## src/rtl/multilane_acc_pkg.sv

```systemverilog
// Shared types and arithmetic helper for the multi-lane accumulator.
// The state enum covers the idle/clear-sweep controller, and sat_add performs
// the wrap-or-saturate addition for any operand width up to SAT_ADD_MAX_W.
package multilane_acc_pkg;

  typedef enum logic [0:0] {
    IDLE  = 1'b0,
    CLEAR = 1'b1
  } state_t;

  // Widest operand sat_add handles; callers zero-extend into this width.
  localparam int SAT_ADD_MAX_W = 64;
  localparam logic [SAT_ADD_MAX_W:0] SAT_ADD_ONE = 1;

  // Adds two zero-extended operands of 'width' significant bits.
  // Returns {carry, result}. The result sits in the low 'width' bits and is
  // all-ones on carry when sat is set, otherwise the wrapped sum.
  function automatic logic [SAT_ADD_MAX_W:0] sat_add(
    input logic [SAT_ADD_MAX_W-1:0] acc,
    input logic [SAT_ADD_MAX_W-1:0] value,
    input logic                     sat,
    input int                       width
  );
    logic [SAT_ADD_MAX_W:0] raw;
    logic [SAT_ADD_MAX_W:0] mask;
    logic [SAT_ADD_MAX_W:0] res;
    logic                   carry;
    raw   = {1'b0, acc} + {1'b0, value};
    mask  = (SAT_ADD_ONE << width) - SAT_ADD_ONE;
    // Both operands are below 2**width, so any bit above the mask is the carry.
    carry = |(raw & ~mask);
    res   = (carry && sat) ? mask : (raw & mask);
    return {carry, res[SAT_ADD_MAX_W-1:0]};
  endfunction

endpackage

```

## src/rtl/multilane_accumulator_acc_lane.sv

```systemverilog
// One accumulator lane: a WIDTH-bit running sum plus its sticky overflow flag.
// Clear and write never coincide: the parent only writes while idle and only
// clears during the sweep. Clear is still given priority.
module acc_lane
  import multilane_acc_pkg::*;
#(
  parameter int WIDTH = 8
) (
  input  logic             clk,
  input  logic             rst,
  input  logic             we,
  input  logic             clr,
  input  logic [WIDTH-1:0] next_value,
  input  logic             next_ovf,
  output logic [WIDTH-1:0] acc,
  output logic             sticky
);

  logic [WIDTH-1:0] acc_reg;
  logic             sticky_reg;

  // Hold, clear or load the lane value and fold new carries into the sticky flag.
  always_ff @(posedge clk) begin
    if (!rst) begin
      acc_reg    <= '0;
      sticky_reg <= 1'b0;
    end else if (clr) begin
      acc_reg    <= '0;
      sticky_reg <= 1'b0;
    end else if (we) begin
      acc_reg    <= next_value;
      sticky_reg <= sticky_reg | next_ovf;
    end
  end

  assign acc    = acc_reg;
  assign sticky = sticky_reg;

endmodule

```

## src/rtl/multilane_accumulator.sv

```systemverilog
// LANES independent WIDTH-bit accumulators behind a valid/ready operand port.
// Each accepted (lane, value) is added in one cycle (wrap or saturate) and the
// result is reported the following cycle. clear_req starts a one-lane-per-cycle
// sweep that zeroes every accumulator and sticky flag.
// Optional build macro: MULTILANE_ACC_TOTAL_EN adds a registered 'total' port
// carrying the sum of all lanes.
module multilane_accumulator
  import multilane_acc_pkg::*;
#(
  parameter  int WIDTH  = 8,
  parameter  int LANES  = 4,
  localparam int LANE_W = (LANES > 1) ? $clog2(LANES) : 1
) (
  input  logic              clk,
  input  logic              rst,
  input  logic              in_valid,
  output logic              in_ready,
  input  logic [LANE_W-1:0] in_lane,
  input  logic [WIDTH-1:0]  in_value,
  input  logic              sat_mode,
  input  logic              clear_req,
  output logic              out_valid,
  output logic [LANE_W-1:0] out_lane,
  output logic [WIDTH-1:0]  sum,
  output logic              overflow,
  output logic [LANES-1:0]  ovf_sticky
`ifdef MULTILANE_ACC_TOTAL_EN
  ,
  output logic [WIDTH+LANE_W-1:0] total
`endif
);

  state_t            state_reg, state_next;
  logic [LANE_W-1:0] sweep_idx_reg, sweep_idx_next;

  logic              accept;
  logic              lane_hit;
  logic [LANES-1:0]  lane_sel;
  logic [WIDTH-1:0]  acc_q [LANES];
  logic [WIDTH-1:0]  acc_sel;
  logic [SAT_ADD_MAX_W:0] add_res;
  logic              add_carry;
  logic [WIDTH-1:0]  add_sum;

  logic              out_valid_reg;
  logic [LANE_W-1:0] out_lane_reg;
  logic [WIDTH-1:0]  sum_reg;
  logic              overflow_reg;

  // Ready depends only on the registered state, never on in_valid.
  assign in_ready = (state_reg == IDLE);
  assign accept   = in_valid && in_ready;

  // Decode the target lane and pick its current value; out-of-range indices
  // select nothing, so such operands are consumed without effect.
  always_comb begin
    lane_sel = '0;
    acc_sel  = '0;
    for (int i = 0; i < LANES; i++) begin
      if (in_lane == LANE_W'(i)) begin
        lane_sel[i] = 1'b1;
        acc_sel     = acc_q[i];
      end
    end
  end

  assign lane_hit  = accept && (|lane_sel);
  assign add_res   = sat_add(SAT_ADD_MAX_W'(acc_sel), SAT_ADD_MAX_W'(in_value), sat_mode, WIDTH);
  assign add_carry = add_res[SAT_ADD_MAX_W];
  assign add_sum   = add_res[WIDTH-1:0];

  // Bits of the helper's wide result above WIDTH are always zero.
  if (WIDTH < SAT_ADD_MAX_W) begin : g_add_res_hi
    logic add_res_hi_unused;
    assign add_res_hi_unused = |add_res[SAT_ADD_MAX_W-1:WIDTH];
  end

  for (genvar gi = 0; gi < LANES; gi++) begin : g_lane
    acc_lane #(
      .WIDTH(WIDTH)
    ) u_lane (
      .clk       (clk),
      .rst       (rst),
      .we        (accept && lane_sel[gi]),
      .clr       ((state_reg == CLEAR) && (sweep_idx_reg == LANE_W'(gi))),
      .next_value(add_sum),
      .next_ovf  (add_carry),
      .acc       (acc_q[gi]),
      .sticky    (ovf_sticky[gi])
    );
  end

  // Controller state and sweep index registers.
  always_ff @(posedge clk) begin
    if (!rst) begin
      state_reg     <= IDLE;
      sweep_idx_reg <= '0;
    end else begin
      state_reg     <= state_next;
      sweep_idx_reg <= sweep_idx_next;
    end
  end

  // Enter the sweep on clear_req while idle; walk one lane per cycle and
  // return to idle after the last lane. Requests during the sweep are ignored.
  always_comb begin
    state_next     = state_reg;
    sweep_idx_next = sweep_idx_reg;
    case (state_reg)
      IDLE: begin
        if (clear_req) begin
          state_next     = CLEAR;
          sweep_idx_next = '0;
        end
      end
      CLEAR: begin
        if (sweep_idx_reg == LANE_W'(LANES - 1)) begin
          state_next     = IDLE;
          sweep_idx_next = '0;
        end else begin
          sweep_idx_next = sweep_idx_reg + 1'b1;
        end
      end
      default: begin
        state_next     = IDLE;
        sweep_idx_next = '0;
      end
    endcase
  end

  // Result registers: pulse out_valid for an in-range accept, otherwise hold.
  always_ff @(posedge clk) begin
    if (!rst) begin
      out_valid_reg <= 1'b0;
      out_lane_reg  <= '0;
      sum_reg       <= '0;
      overflow_reg  <= 1'b0;
    end else begin
      out_valid_reg <= lane_hit;
      if (lane_hit) begin
        out_lane_reg <= in_lane;
        sum_reg      <= add_sum;
        overflow_reg <= add_carry;
      end
    end
  end

  assign out_valid = out_valid_reg;
  assign out_lane  = out_lane_reg;
  assign sum       = sum_reg;
  assign overflow  = overflow_reg;

`ifdef MULTILANE_ACC_TOTAL_EN
  localparam int TOT_W = WIDTH + LANE_W;

  logic [TOT_W-1:0] total_next, total_reg;

  // Sum every lane; TOT_W bits cover LANES * (2**WIDTH - 1) without wrapping.
  always_comb begin
    total_next = '0;
    for (int i = 0; i < LANES; i++) begin
      total_next = total_next + TOT_W'(acc_q[i]);
    end
  end

  // Register the total so it trails any accumulator change by one cycle.
  always_ff @(posedge clk) begin
    if (!rst) begin
      total_reg <= '0;
    end else begin
      total_reg <= total_next;
    end
  end

  assign total = total_reg;
`endif

endmodule
```

## config.mk

```make
export PLATFORM = asap7
export DESIGN_NAME = multilane_accumulator
export DESIGN_NICKNAME = d
export VERILOG_FILES = /design/src/rtl/multilane_acc_pkg.sv /design/src/rtl/multilane_accumulator_acc_lane.sv /design/src/rtl/multilane_accumulator.sv
export SDC_FILE = /design/constraint.sdc
export NUM_CORES = 1
export LEC_CHECK = 0
export BUFFER_PORTS_ARGS = -buffer_cell BUFx3_ASAP7_75t_R
export CAP_MARGIN = 25
export CELL_PAD_IN_SITES_DETAIL_PLACEMENT = 1
export CELL_PAD_IN_SITES_GLOBAL_PLACEMENT = 1
export CORE_MARGIN = 2
export CORE_UTILIZATION = 45
export CORNER = TC
export CTS_CLUSTER_SIZE = 30
export DETAILED_ROUTE_END_ITERATION = 8
export GPL_ROUTABILITY_DRIVEN = 0
export GPL_TIMING_DRIVEN = 1
export PLACE_DENSITY_LB_ADDON = 0.1
export SYNTH_ARGS = -nofsm -noshare
export SYNTH_HDL_FRONTEND = slang
export SYNTH_SLANG_ARGS = --single-unit
```

## constraint.sdc

```tcl
# times in ps, capacitances in fF
create_clock -name clk -period 600 [get_ports clk]
set_input_delay 30 -clock clk [delete_from_list [all_inputs] [get_ports clk]]
set_output_delay 30 -clock clk [all_outputs]
set_load 1 [all_outputs]
```

## asap7_excerpts/config.mk

```make
# Some lines of asap7/config.mk
# A value set with ?= is a default, which the design's own settings replace.
export DONT_USE_CELLS          = *x1p*_ASAP7* *xp*_ASAP7*
export DONT_USE_CELLS          += SDF* ICG*
export PLACE_DENSITY ?= 0.60
export MIN_ROUTING_LAYER       ?= M2
export MIN_CLK_ROUTING_LAYER   ?= M4
export MAX_ROUTING_LAYER       ?= M7
```

## asap7_excerpts/tech.lef

```lef
# Some lines of asap7/lef/asap7_tech_1x_201209.lef
LAYER M1
  TYPE ROUTING ;
  DIRECTION VERTICAL ;
  PITCH 0.036 ;
  WIDTH 0.018 ;
END M1
LAYER M2
  TYPE ROUTING ;
  DIRECTION HORIZONTAL ;
  WIDTH 0.018 ;
  PITCH 0.045 0.036 ;
END M2
LAYER M3
  TYPE ROUTING ;
  DIRECTION VERTICAL ;
  PITCH 0.036 ;
  WIDTH 0.018 ;
END M3
LAYER M4
  TYPE ROUTING ;
  DIRECTION HORIZONTAL ;
  PITCH 0.048 ;
  WIDTH 0.024 ;
END M4
LAYER M5
  TYPE ROUTING ;
  DIRECTION VERTICAL ;
  PITCH 0.048 ;
  WIDTH 0.024 ;
END M5
LAYER M6
  TYPE ROUTING ;
  DIRECTION HORIZONTAL ;
  PITCH 0.064 ;
  WIDTH 0.032 ;
END M6
LAYER M7
  TYPE ROUTING ;
  DIRECTION VERTICAL ;
  PITCH 0.064 ;
  WIDTH 0.032 ;
  TYPE ROUTING ;
  DIRECTION VERTICAL ;
END M7
# Some lines of asap7/lef/asap7sc7p5t_28_R_1x_220121a.lef
SITE asap7sc7p5t
  CLASS CORE ;
  SIZE 0.054 BY 0.270 ;
END asap7sc7p5t
```

## asap7_excerpts/setRC.tcl

```tcl
# Some lines of asap7/setRC.tcl
# kohm/um and fF/um, for estimates until the routed wires are extracted.
set_layer_rc -layer M2 -resistance 4.62311E-02 -capacitance 1.84542E-01
set_layer_rc -layer M3 -resistance 3.63251E-02 -capacitance 1.53955E-01
set_layer_rc -layer M4 -resistance 2.03083E-02 -capacitance 1.89434E-01
set_layer_rc -layer M5 -resistance 1.93005E-02 -capacitance 1.71593E-01
set_layer_rc -layer M6 -resistance 1.18619E-02 -capacitance 1.76146E-01
set_layer_rc -layer M7 -resistance 1.25311E-02 -capacitance 1.47030E-01
set_wire_rc -signal -resistance 3.23151E-02 -capacitance 1.73323E-01
set_wire_rc -clock -resistance 5.13971E-02 -capacitance 1.44549E-01
```

## asap7_excerpts/cells.lib

```liberty
/* An excerpt, not the whole library; the values are those that the flow read. It holds, for a
   selection of cell families, the type with the most total area after synthesis of the first run.
   It also covers part of the worst setup path after layout of the first run. Some of that path's
   arcs have their delay table, with only the index points near the path's slews and loads. Of an
   arc's conditions, only those that set its delay on the path are kept. Units and nominal
   conditions, the same in each file, are given once. Other cells, attributes and tables are
   omitted. */
/* asap7/lib/NLDM/asap7sc7p5t_AO_RVT_TT_nldm_211120.lib.gz */
library (asap7sc7p5t_AO_RVT_TT_nldm_211120) {
  delay_model : table_lookup;
  capacitive_load_unit (1,ff);
  leakage_power_unit : "1pW";
  time_unit : "1ps";
  voltage_unit : "1V";
  nom_temperature : 25;
  nom_voltage : 0.7;
  operating_conditions (PVT_0P7V_25C) {
    process : 1;
    temperature : 25;
    voltage : 0.7;
  }
  lu_table_template (delay_template_7x7_x1) {
    variable_1 : input_net_transition;
    variable_2 : total_output_net_capacitance;
  }
  cell (AO221x1_ASAP7_75t_R) {
    area : 0.1458;
    pin (Y) {
      direction : output;
      function : "(A1 * A2) + (B1 * B2) + (C)";
      timing () {
        related_pin : "B1";
        timing_sense : positive_unate;
        timing_type : combinational;
        when : "(A1 * !A2 * B2 * !C)";
        cell_rise (delay_template_7x7_x1) {
          index_1 ("5, 10");
          index_2 ("0.72, 1.44");
          values ( \
            "23.0494, 26.8016", \
            "24.4789, 28.224" \
          );
        }
      }
    }
    pin (A1) {
      direction : input;
      capacitance : 0.47191;
      rise_capacitance : 0.464921;
      fall_capacitance : 0.47191;
    }
    pin (A2) {
      direction : input;
      capacitance : 0.437606;
      rise_capacitance : 0.435392;
      fall_capacitance : 0.437606;
    }
    pin (B1) {
      direction : input;
      capacitance : 0.517836;
      rise_capacitance : 0.517645;
      fall_capacitance : 0.517836;
    }
    pin (B2) {
      direction : input;
      capacitance : 0.484954;
      rise_capacitance : 0.484954;
      fall_capacitance : 0.479405;
    }
    pin (C) {
      direction : input;
      capacitance : 0.481658;
      rise_capacitance : 0.475252;
      fall_capacitance : 0.481658;
    }
  }
}
/* asap7/lib/NLDM/asap7sc7p5t_INVBUF_RVT_TT_nldm_220122.lib.gz */
library (asap7sc7p5t_INVBUF_RVT_TT_nldm_211120) {
  lu_table_template (delay_template_7x7_x1) {
    variable_1 : input_net_transition;
    variable_2 : total_output_net_capacitance;
  }
  cell (INVx1_ASAP7_75t_R) {
    area : 0.04374;
    leakage_power () {
      value : 51.1588;
    }
    pin (Y) {
      direction : output;
      function : "!A";
      timing () {
        related_pin : "A";
        timing_sense : negative_unate;
        timing_type : combinational;
        cell_rise (delay_template_7x7_x1) {
          index_1 ("20, 40, 80");
          index_2 ("1.44, 2.88");
          values ( \
            "15.2686, 21.1646", \
            "20.6986, 28.2361", \
            "28.1233, 38.7407" \
          );
        }
      }
    }
    pin (A) {
      direction : input;
      capacitance : 0.619928;
      rise_capacitance : 0.619928;
      fall_capacitance : 0.619647;
    }
  }
}
/* asap7/lib/NLDM/asap7sc7p5t_OA_RVT_TT_nldm_211120.lib.gz */
library (asap7sc7p5t_OA_RVT_TT_nldm_211120) {
  lu_table_template (delay_template_7x7_x1) {
    variable_1 : input_net_transition;
    variable_2 : total_output_net_capacitance;
  }
  cell (OA211x2_ASAP7_75t_R) {
    area : 0.11664;
    pin (Y) {
      direction : output;
      function : "(A1 * B * C) + (A2 * B * C)";
      timing () {
        related_pin : "B";
        timing_sense : positive_unate;
        timing_type : combinational;
        when : "(A1 * !A2 * C)";
        cell_rise (delay_template_7x7_x1) {
          index_1 ("20, 40");
          index_2 ("1.44, 2.88");
          values ( \
            "30.5514, 34.6914", \
            "35.2752, 39.3389" \
          );
        }
      }
    }
    pin (A1) {
      direction : input;
      capacitance : 0.488092;
      rise_capacitance : 0.483123;
      fall_capacitance : 0.488092;
    }
    pin (A2) {
      direction : input;
      capacitance : 0.516908;
      rise_capacitance : 0.516651;
      fall_capacitance : 0.516908;
    }
    pin (B) {
      direction : input;
      capacitance : 0.393812;
      rise_capacitance : 0.393812;
      fall_capacitance : 0.387549;
    }
    pin (C) {
      direction : input;
      capacitance : 0.404454;
      rise_capacitance : 0.404454;
      fall_capacitance : 0.395856;
    }
  }
  cell (OA21x2_ASAP7_75t_R) {
    area : 0.10206;
    leakage_power () {
      value : 177.822;
    }
    pin (Y) {
      direction : output;
      function : "(A1 * B) + (A2 * B)";
    }
    pin (A1) {
      direction : input;
      capacitance : 0.554684;
      rise_capacitance : 0.547145;
      fall_capacitance : 0.554684;
    }
    pin (A2) {
      direction : input;
      capacitance : 0.584891;
      rise_capacitance : 0.583924;
      fall_capacitance : 0.584891;
    }
    pin (B) {
      direction : input;
      capacitance : 0.572654;
      rise_capacitance : 0.572654;
      fall_capacitance : 0.565111;
    }
  }
}
/* asap7/lib/NLDM/asap7sc7p5t_SEQ_RVT_TT_nldm_220123.lib */
library (asap7sc7p5t_SEQ_RVT_TT_nldm_220123) {
  cell (DFFHQNx1_ASAP7_75t_R) {
    area : 0.2916;
    leakage_power () {
      value : 229.737;
    }
    pin (QN) {
      direction : output;
      function : "IQN";
    }
    pin (CLK) {
      direction : input;
      capacitance : 0.474736;
      rise_capacitance : 0.474467;
      fall_capacitance : 0.474736;
    }
    pin (D) {
      direction : input;
      capacitance : 0.558822;
      rise_capacitance : 0.558822;
      fall_capacitance : 0.555706;
    }
    ff (IQN,IQNN) {
      clocked_on : "CLK";
      next_state : "!D";
    }
  }
}
/* asap7/lib/NLDM/asap7sc7p5t_SIMPLE_RVT_TT_nldm_211120.lib.gz */
library (asap7sc7p5t_SIMPLE_RVT_TT_nldm_211120) {
  lu_table_template (delay_template_7x7_x1) {
    variable_1 : input_net_transition;
    variable_2 : total_output_net_capacitance;
  }
  cell (AND2x2_ASAP7_75t_R) {
    area : 0.08748;
    pin (Y) {
      direction : output;
      function : "(A * B)";
      timing () {
        related_pin : "B";
        timing_sense : positive_unate;
        timing_type : combinational;
        cell_rise (delay_template_7x7_x1) {
          index_1 ("20, 40, 80");
          index_2 ("1.44, 2.88, 5.76");
          values ( \
            "24.0901, 27.6689, 33.958", \
            "29.1856, 32.8519, 39.2134", \
            "35.9253, 39.6315, 46.0417" \
          );
        }
      }
    }
    pin (A) {
      direction : input;
      capacitance : 0.483326;
      rise_capacitance : 0.483326;
      fall_capacitance : 0.470103;
    }
    pin (B) {
      direction : input;
      capacitance : 0.526322;
      rise_capacitance : 0.526025;
      fall_capacitance : 0.526322;
    }
  }
  cell (FAx1_ASAP7_75t_R) {
    area : 0.20412;
    pin (CON) {
      direction : output;
      function : "(!A * !B) + (!A * !CI) + (!B * !CI)";
      timing () {
        related_pin : "CI";
        timing_sense : negative_unate;
        timing_type : combinational;
        when : "(A * !B)";
        cell_fall (delay_template_7x7_x1) {
          index_1 ("10, 20");
          index_2 ("1.44, 2.88, 5.76");
          values ( \
            "20.0678, 28.4641, 45.1133", \
            "23.1991, 31.6901, 48.2413" \
          );
        }
      }
    }
    pin (SN) {
      direction : output;
      function : "(A * B * !CI) + (A * !B * CI) + (!A * B * CI) + (!A * !B * !CI)";
    }
    pin (A) {
      direction : input;
      capacitance : 1.82696;
      rise_capacitance : 1.82329;
      fall_capacitance : 1.82696;
    }
    pin (B) {
      direction : input;
      capacitance : 1.99671;
      rise_capacitance : 1.99586;
      fall_capacitance : 1.99671;
    }
    pin (CI) {
      direction : input;
      capacitance : 1.49446;
      rise_capacitance : 1.4923;
      fall_capacitance : 1.49446;
    }
  }
  cell (NAND2x1_ASAP7_75t_R) {
    area : 0.08748;
    leakage_power () {
      value : 91.2355;
    }
    pin (Y) {
      direction : output;
      function : "(!A) + (!B)";
      timing () {
        related_pin : "A";
        timing_sense : negative_unate;
        timing_type : combinational;
        cell_rise (delay_template_7x7_x1) {
          index_1 ("10, 20, 40");
          index_2 ("0.72, 1.44");
          values ( \
            "12.0925, 15.154", \
            "15.7507, 18.7545", \
            "21.3315, 25.3203" \
          );
        }
      }
    }
    pin (A) {
      direction : input;
      capacitance : 0.990183;
      rise_capacitance : 0.990183;
      fall_capacitance : 0.953971;
    }
    pin (B) {
      direction : input;
      capacitance : 0.990331;
      rise_capacitance : 0.988843;
      fall_capacitance : 0.990331;
    }
  }
  cell (OR2x2_ASAP7_75t_R) {
    area : 0.08748;
    leakage_power () {
      value : 150.186;
    }
    pin (Y) {
      direction : output;
      function : "(A) + (B)";
    }
    pin (A) {
      direction : input;
      capacitance : 0.506717;
      rise_capacitance : 0.495458;
      fall_capacitance : 0.506717;
    }
    pin (B) {
      direction : input;
      capacitance : 0.520764;
      rise_capacitance : 0.520764;
      fall_capacitance : 0.519559;
    }
  }
}
```

-- After elaboration in Yosys (flattened, before gate mapping)
Cells that the tools add are included.
- word-level logic and storage cells: 63
- output and inout port bits: 17
- register bits after elaboration: 51
- equal/unequal tests: 7
- bitwise logic cells: 6
- $add $sub $neg: 2
- muxes and demuxes: 15
- reduce and logical (&&, ||, !) cells: 19
- operators by type and width (cell ; count):
    57-bit OR reduction ; 1
    8-bit two-way mux ; 5
    1-bit logical AND ; 11
    8-bit by 8-bit adder with 9-bit output ; 1
    2-bit == test (second input constant) ; 4
    2-bit OR reduction ; 4
    1-bit two-way mux ; 6
    2-bit by 1-bit == test with 1-bit output (second input constant) ; 2
    2-bit zero test ; 2
    2-bit two-way mux ; 2
    1-bit bitwise OR ; 4
    2-bit case mux with 2 select lines ; 1
    4-bit OR reduction ; 1
    2-bit by 1-bit adder with 2-bit output (second input constant) ; 1
    2-bit by 1-bit != test with 1-bit output (second input constant) ; 1
    1-bit NOT ; 2
    1-bit case mux with 2 select lines ; 1

-- Depth between registers and ports, before layout
Gate-level depths: netlist of the first run.
- depth after elaboration: 9
- mapped depth: 15
- gate-level depth less buffers: 11

-- Cells and area by module
A second synthesis of the first run with hierarchy kept.
- cell total of the unflattened synthesis: 395
- area, all modules: 46.569 sq um
- modules (own cells, without submodules) (module ; cells each ; instances ; seq. area each (sq um) ; area an instance (sq um)):
    multilane_accumulator ; 211 ; 1 ; 4.374 ; 23.357
    acc_lane ; 46 ; 4 ; 2.624 ; 5.803

-- Least setup slack after synthesis of the first run
OpenSTA, ideal clock, no wires.
- kind: input to register
- start: input in_lane[1]
- end: register g_lane[1].u_lane.acc_reg[7]
- path buffers: 3
- arrival time: 442.6 ps
- library setup time: 20.0 ps
- cell stages on the path: 14
- path slack: 137.4 ps
- path through: BUFx6f BUFx4f BUFx2 NAND2x1 OA211x2 AO21x1 FAx1 FAx1 INVx1 AO31x2 AO31x2 AO211x2 AND4x1 OA31x2
- cells in the longest elaborated chain, start to end: 9
- elaborated cells between the ends (all ways): 14
- RTL lines (what ; RTL line ; RTL):
    start: declaration ; multilane_accumulator.sv:18 ; input logic [LANE_W-1:0] in_lane,
    2-bit zero test ; multilane_accumulator.sv:60 ; if (in_lane == LANE_W'(i)) begin
    8-bit two-way mux (4 in a row) ; multilane_accumulator.sv:60 ;
    8-bit by 8-bit adder with 9-bit output ; multilane_acc_pkg.sv:28 ; raw = {1'b0, acc} + {1'b0, value};
    57-bit OR reduction ; multilane_acc_pkg.sv:31 ; carry = |(raw & ~mask);
    1-bit logical AND ; multilane_acc_pkg.sv:32 ; res = (carry && sat) ? mask : (raw & mask);
    8-bit two-way mux ; multilane_acc_pkg.sv:32 ;
    end signal: assignment ; multilane_accumulator_acc_lane.sv:31 ; acc_reg <= next_value;
    end: declaration ; multilane_accumulator_acc_lane.sv:19 ; logic [WIDTH-1:0] acc_reg;
Several ways; a longest one is shown, not always the timed one.
A chain may end at the register's enable or synchronous reset.

-- Worst setup path in the final report of the first run
- start: register g_lane[3].u_lane.acc_reg[0]
- end: register g_lane[0].u_lane.acc_reg[4]
- cells in the longest elaborated chain, start to end: 5
- RTL lines (what ; RTL line):
    start: declaration ; multilane_accumulator_acc_lane.sv:19
    start signal: assignment ; multilane_accumulator_acc_lane.sv:31
    8-bit two-way mux * ; multilane_accumulator.sv:60
    8-bit by 8-bit adder with 9-bit output * ; multilane_acc_pkg.sv:28
    57-bit OR reduction ; multilane_acc_pkg.sv:31
    1-bit logical AND ; multilane_acc_pkg.sv:32
    8-bit two-way mux * ; multilane_acc_pkg.sv:32
    end signal: assignment ; multilane_accumulator_acc_lane.sv:31
    end: declaration ; multilane_accumulator_acc_lane.sv:19
Mark *: on every way between the ends. The rest lies on a longest branch, timed or not.

-- Use of the excerpt's cells after synthesis of the first run
- instances and area (cell ; count ; area of all instances (sq um)):
    DFFHQNx1 ; 51 ; 14.872
    NAND2x1 ; 53 ; 4.636
    OA21x2 ; 44 ; 4.491
    OA211x2 ; 33 ; 3.849
    INVx1 ; 41 ; 1.793
    OR2x2 ; 20 ; 1.750
    AND2x2 ; 15 ; 1.312
    FAx1 ; 2 ; 0.408
    AO221x1 ; 1 ; 0.146
    types not in the excerpt (29) ; 120 ; 15.542
    all cells ; 380 ; 48.799

-- Slew, load and delay along the final worst setup path of the first run
Extracted parasitics: loads include the wires, and delays are computed at the effective capacitance, not at the whole load.
- kind: register to register
- clock arrival at the launching flip-flop: 58.5 ps
- arc by arc (cell ; timing arc ; edge in and out ; wire delay to the input (ps) ; input transition (ps) ; fanout ; load capacitance (fF) ; cell delay (ps) ; output arrival (ps)):
    DFFHQNx1 ; CLK->QN ; rise->fall ; 0.0 ; 48.7 ; 2 ; 2.12 ; 66.8 ; 125.4
    NAND2x1 ; A->Y ; fall->rise ; 0.2 ; 30.4 ; 1 ; 0.56 ; 17.8 ; 143.4
    OA211x2 ; B->Y ; rise->rise ; 0.1 ; 23.4 ; 2 ; 1.98 ; 32.8 ; 176.2
    OA21x2 ; A2->Y ; rise->rise ; 0.1 ; 18.5 ; 1 ; 1.78 ; 25.4 ; 201.8
    FAx1 ; CI->CON ; rise->fall ; 0.2 ; 13.7 ; 3 ; 3.32 ; 32.1 ; 234.1
    INVx1 ; A->Y ; fall->rise ; 0.1 ; 54.3 ; 2 ; 1.53 ; 23.8 ; 258.0
    AND2x2 ; B->Y ; rise->rise ; 0.1 ; 27.4 ; 1 ; 0.59 ; 23.9 ; 282.0
    AO221x1 ; B1->Y ; rise->rise ; 0.0 ; 9.4 ; 1 ; 1.20 ; 26.8 ; 308.8
    AO31x2 ; A1->Y ; rise->rise ; 0.1 ; 17.5 ; 4 ; 4.38 ; 30.8 ; 339.7
    AND5x2 ; D->Y ; rise->rise ; 0.8 ; 26.7 ; 6 ; 4.65 ; 51.1 ; 391.6
    OA21x2 ; A2->Y ; rise->rise ; 0.9 ; 31.4 ; 40 ; 30.92 ; 83.0 ; 475.5
    OA211x2 ; A1->Y ; rise->rise ; 15.3 ; 158.0 ; 1 ; 0.86 ; 53.7 ; 544.5
- arrival time: 544.6 ps
- data required time: 645.0 ps
- path slack: 100.4 ps

==> impl_metrics.toml, run 1 <==
[synth]
syn_nets = 397
yosysTopAreaCell = "DFFHQNx1"
ys_seq_area_share_pct = 30.48
async_flop_share_pct = 0
synth_top_area_share_pct = 30.48
synth_seq_cells = 51
netlist_top_cells_area = "DFFHQNx1, NAND2x1, OA21x2, OA211x2, OA31x2"
synth_cells = 380
synth_ff_type = "DFFHQNx1"
syn_area_um2 = 48.80
yosysWarnings = 1
yosysMostFrequentCell = "NAND2x1"
syn-mean-instance-area_um2 = 0.1284
synthTopCellsByCount = "NAND2x1, DFFHQNx1, OA21x2"
synth.distinct_cells = 38

[timing]
setup-tns-final_ps = 0
slew_headroom_pct = 45.89
post-route-period-util_pct = 83.27
final-setup-viol-count = 0
max_slew.worst_pin.slew_ps = 173.2
maxSlewViolCount = 0
whs_ps = 3.157
fmax_mhz = 2002
hold_violations = 0
timing.final.crit_period_ps = 499.6
rsz0062_at_grt = "false"
finClkSkew_ps = 7.438

[final_layout]
diodes = 0
drive_gt1_share_pct = 48.36
syn_to_final_growth_pct = 7.769
largest_register_ffs = 32
fin_nets = 413

[grt]
grt-ovfl-total = 0
grt_use_m4_pct = 1.295
grt_util_m2_pct = 13.44
track_usage_pct = 5.952
grt_use_m3_pct = 12.76
busiest_layer = "M2"
grt_pass1_vias = 3216
grt_pass1_wl_mm = 1.651
grt_start_max_net_pins = 41

[critical_path]
crit_path_end_kind = "register"
critPathArrivalTime_ps = 545
worstSetupPathType = "register to register"
r2r_cells = 11
crit_path_start_kind = "register"
crit_required_ps = 645
path_max_fanout = 40

[floorplan]
die_y_um = 14.41
dieArea_um2 = 207.7
start_util_pct = 47.36
core.rowCount = 37
io_pins = 32
die_w_um = 14.41
core_um2 = 103.0

[route]
wl_per_cell_um = 2.163
drt_first_pass_iters = 4
vias_per_cell = 7.130
drtAntennaViolNets = 0
drt_iter0_markers = 109
drc = 0
routed_wl_mm = 1.019
vias = 3358

[place]
dp_hpwl_um = 754.9
port_buffers = 31

[clocking]
htreeDepth = 2
clockBufferDepth = 2
cts_buffers = 5
clkTransAtPathRegs_ps = 49
cts_tree = "done"
clock_latency_ps = 61
clock_sinks = 51
cts_root_buf = "BUFx2"
postCtsSetupBuffers = 0

[min_path]
hp-class = "input port to register"
min_path_cells = 2

[power]
power_density_nw_per_um2 = 4579
max-vdd-ir-drop_mv = 1.650
leakage_nw = 45.54
power_mw = 0.2408

[run_status]
outcome = "completed"

[run]
cap_violations = 0
## per-stage QoR
stage	cells	instance area, µm²	worst slack [ps]	util, %
3_3_place_gp	459	51.35	82.44	49.84
3_5_place_dp	459	51.35	73.26	49.84
6_report	471	52.59	100.4	51.04
4_1_cts	471	52.59	108.5	51.04
2_1_floorplan	380	48.80	137.4	-
5_1_grt	471	52.59	89.39	51.04
## critical path, stage by stage, from the launching register on
cell and delay, ps:
DFFHQNx1 67, NAND2x1 18, OA211x2 33, OA21x2 25
FAx1 32, INVx1 24, AND2x2 24, AO221x1 27
AO31x2 31, AND5x2 51, OA21x2 83, OA211x2 54
## path summary, 6_finish.rpt
check                           slack (ps)               startpoint                      end
worst max-delay path                   100  g_lane[3].u_lane.acc[0]  g_lane[0].u_lane.acc[4]
worst min-delay path                     3                      rst         sweep_idx_reg[0]
worst max register to register         100  g_lane[3].u_lane.acc[0]  g_lane[0].u_lane.acc[4]
worst min register to register          66  g_lane[2].u_lane.sticky  g_lane[2].u_lane.sticky
## cell type report
cell class	count	area, µm²
fill	704	50.45
multi-input combinational	260	29.67
sequential	51	14.87
timing repair buffer	36	3.091
tap	74	2.158
inverter	42	1.852
clock buffer	6	0.8019
clock inverter	2	0.1458
## placed cells by master (no fill, tap or decap), types with 3 or more instances in the layout
master	netlist	final
OA31x2	13	13
AO31x2	3	3
OR2x2	20	20
NOR2x1	8	8
AOI21x1	3	3
AO211x2	7	7
BUFx2	19	9
OAI21x1	3	3
INVx1	41	41
BUFx3	4	32
AND2x2	15	15
DFFHQNx1	51	51
OA21x2	44	44
OA211x2	33	33
AOI211x1	4	4
AND3x1	7	7
OR3x1	11	11
XNOR2x2	6	6
NAND2x1	53	53
AO21x1	12	12
## where the power goes
part / switching, mW / leakage [nW] / total [mW] / internal [mW]
clock network: 0.0346 / 1.21 / 0.0612 / 0.0265
registers: 0.00343 / 11.4 / 0.110 / 0.107
logic: 0.0370 / 33.0 / 0.0692 / 0.0322
total: 0.0751 / 45.5 / 0.241 / 0.166
## kinds of logic after synthesis
family          Yosys count  share of synthesized area, %
simple gates            125                         23.81
xor+xnor                  6                         1.972
compound gates          126                         33.91
fa+ha+maj                 3                         1.105
flops                    51                         30.48
buf+inv                  69                         8.724
## per-layer routing
metal / wire length (µm) / up-vias
M1: - / 1326
M2: 426 / 1900
M3: 530 / 107
M4: 44 / 25
M5: 17 / 0
M6: 0 / 0
M7: 0 / -
## repair_timing
action / 4_1_cts / 5_1_grt
resized for setup: 0 / 0
setup endpoints to repair: 0 / 0
hold buffers: 4 / 0
hold endpoints to repair: 2 / 0
Power figures use the tool's default switching activity.
==> inputs of run 2 (changes only) <==
Clock period 600 ps to 460 ps, I/O delays scaled along.
==> run 2 against run 1 <==
Count of clock-buffer cells in the layout did not move. Total power increased by 20%. Via count rose by 0.48%. Global-route usage is essentially flat. Combinational power grew 33%. Largest cell class unchanged.
==> impl_metrics.toml, run 2 (synthesized netlist as in run 1, its figures left out) <==
[final_layout]
largest_register_ffs = 32
fin_nets = 420
nFillCells = 727
mostFrequentLayoutCells = "NAND2x1, DFFHQNx1, OA21x2"
drive_gt1_share_pct = 49.00
layout_commonest_cell = "NAND2x1"
diodes = 0
syn_to_final_growth_pct = 8.187
fin_area_um2 = 52.79

[clocking]
clock_sinks = 51
clkTransAtPathRegs_ps = 44
cts_root_buf = "BUFx2"
clock_latency_ps = 57
cts_tree = "done"
htreeDepth = 2
cts_buffers = 5
clockBufferDepth = 2

[place]
port_buffers = 31
pre_cts_slack_ps = 18.88
postPlaceCellArea_um2 = 51.85
dp_hpwl_um = 769.5

[floorplan]
core_um2 = 103.0
core.rowCount = 37
dieArea_um2 = 207.7
io_pins = 32
die_y_um = 14.41
start_util_pct = 47.36
die_w_um = 14.41

[power]
power.share.clock_pct = 18.3
combPwrFrac_pct = 31.9
power_frac_seq_pct = 49.8
power_mw = 0.2893
leakage_nw = 45.88
max-vdd-ir-drop_mv = 1.745
power.internal_mw = 0.1968
p_sw_share_pct = 31.96
switching_power_mw = 0.09246
power_density_nw_per_um2 = 5481

[timing]
max_slew.worst_pin.slew_ps = 183.3
slew_headroom_pct = 42.71
post-route-period-util_pct = 96.38
rsz0062_at_grt = "false"
timing.final.crit_period_ps = 443.3
hold_violations = 0
fmax_mhz = 2256
final-setup-viol-count = 0
finClkSkew_ps = 6.960
setup-tns-final_ps = 0
fin_ws_ps = 16.67
maxSlewViolCount = 0

[grt]
grt_pass1_wl_mm = 1.667
grt-ovfl-total = 0
track_usage_pct = 5.990
grt_pass1_vias = 3312
grt_start_max_net_pins = 41

[route]
drt_iter0_markers = 78
drc = 0
vias_per_cell = 7.088
wl_per_cell_um = 2.153
vias = 3374
drt_first_pass_iters = 2
drtAntennaViolNets = 0
routed_wl_mm = 1.025

[critical_path]
cp_top_family = "compound AO/OA/AOI/OAI gates"
worst-path-stages = 12
worstPathCellList = "NAND2x1 -> OA211x2 -> OA21x2 -> FAx1 -> INVx1 -> AND2x2 -> AO221x1 -> AO31x2 -> AND5x2 -> OA21x2 -> BUFx10 -> OA31x2"
path_max_fanout = 40
worstSetupPathType = "register to register"
critPathArrivalTime_ps = 487
crit_slowest_cell = "DFFHQNx1"
cpPeakStageDelay_ps = 65
cpMostUsedCell = "OA21x2"
r2r_cells = 12
crit_path_end_kind = "register"
crit_buf_inv = 2
crit_path_start_kind = "register"
crit_required_ps = 504

[run_status]
outcome = "completed"

[min_path]
min_path_cells = 5
hp-class = "input port to register"

[run]
cap_violations = 0
## run 2: per-layer routing
layer  track usage [%]  routed length, µm
M3               12.84                529
M4               1.520                 51
M6                   0                  0
M2               13.38                425
M7                   0                  0
M5               1.036                 19
## run 2: worst register-to-register path, stage by stage (launching register included)
cell      delay [ps]
DFFHQNx1          65
NAND2x1           17
OA211x2           30
OA21x2            26
FAx1              30
INVx1             22
AND2x2            23
AO221x1           27
AO31x2            31
AND5x2            51
OA21x2            28
BUFx10            29
OA31x2            51
## run 2: metrics by stage
| stage | util (%) | cells | hold slack (ps) |
|---|---|---|---|
| floorplan | - | 380 | 25.57 |
| global placement | 50.32 | 464 | 43.78 |
| detailed placement | 50.32 | 464 | 44.16 |
| CTS | 51.10 | 475 | 11.79 |
| global route | 51.24 | 476 | 10.07 |
| finish | 51.24 | 476 | 13.01 |
## run 2: what timing repair did
| item | CTS | global route |
|---|---|---|
| hold buffers | 5 | 0 |
| gates resized for setup | 0 | 1 |
| hold endpoints to repair | 4 | 0 |
| endpoints found under the setup margin | 0 | 7 |
| setup buffers | 0 | 1 |
## run 2: cell type report
| cell class | instances | area, µm² | share of cell area, % |
|---|---|---|---|
| Clock buffer | 6 | 0.4374 | 0.8285 |
| Inverter | 42 | 1.852 | 3.507 |
| Multi-Input combinational cell | 260 | 29.67 | 56.20 |
| Sequential cell | 51 | 14.87 | 28.17 |
| Tap cell | 74 | 2.158 | 4.087 |
| Timing Repair Buffer | 43 | 3.805 | 7.208 |
## run 2: power by group through the flow
stage / clock (mW) / sequential, mW / combinational, mW
final: 0.0530 / 0.144 / 0.0923
after global routing: 0.0573 / 0.144 / 0.0974
after CTS: 0.0535 / 0.144 / 0.0927
after detailed placement: 0 / 0.150 / 0.0916
after global placement: 0 / 0.150 / 0.0911
after floorplan: 0 / 0.149 / 0.0771
## run 2: worst paths after layout
kind                           start                       to  slack [ps]
max          g_lane[2].u_lane.acc[0]  g_lane[3].u_lane.acc[6]          17
min                        clear_req                state_reg          13
max reg2reg  g_lane[2].u_lane.acc[0]  g_lane[3].u_lane.acc[6]          17
min reg2reg  g_lane[0].u_lane.sticky  g_lane[0].u_lane.sticky          66
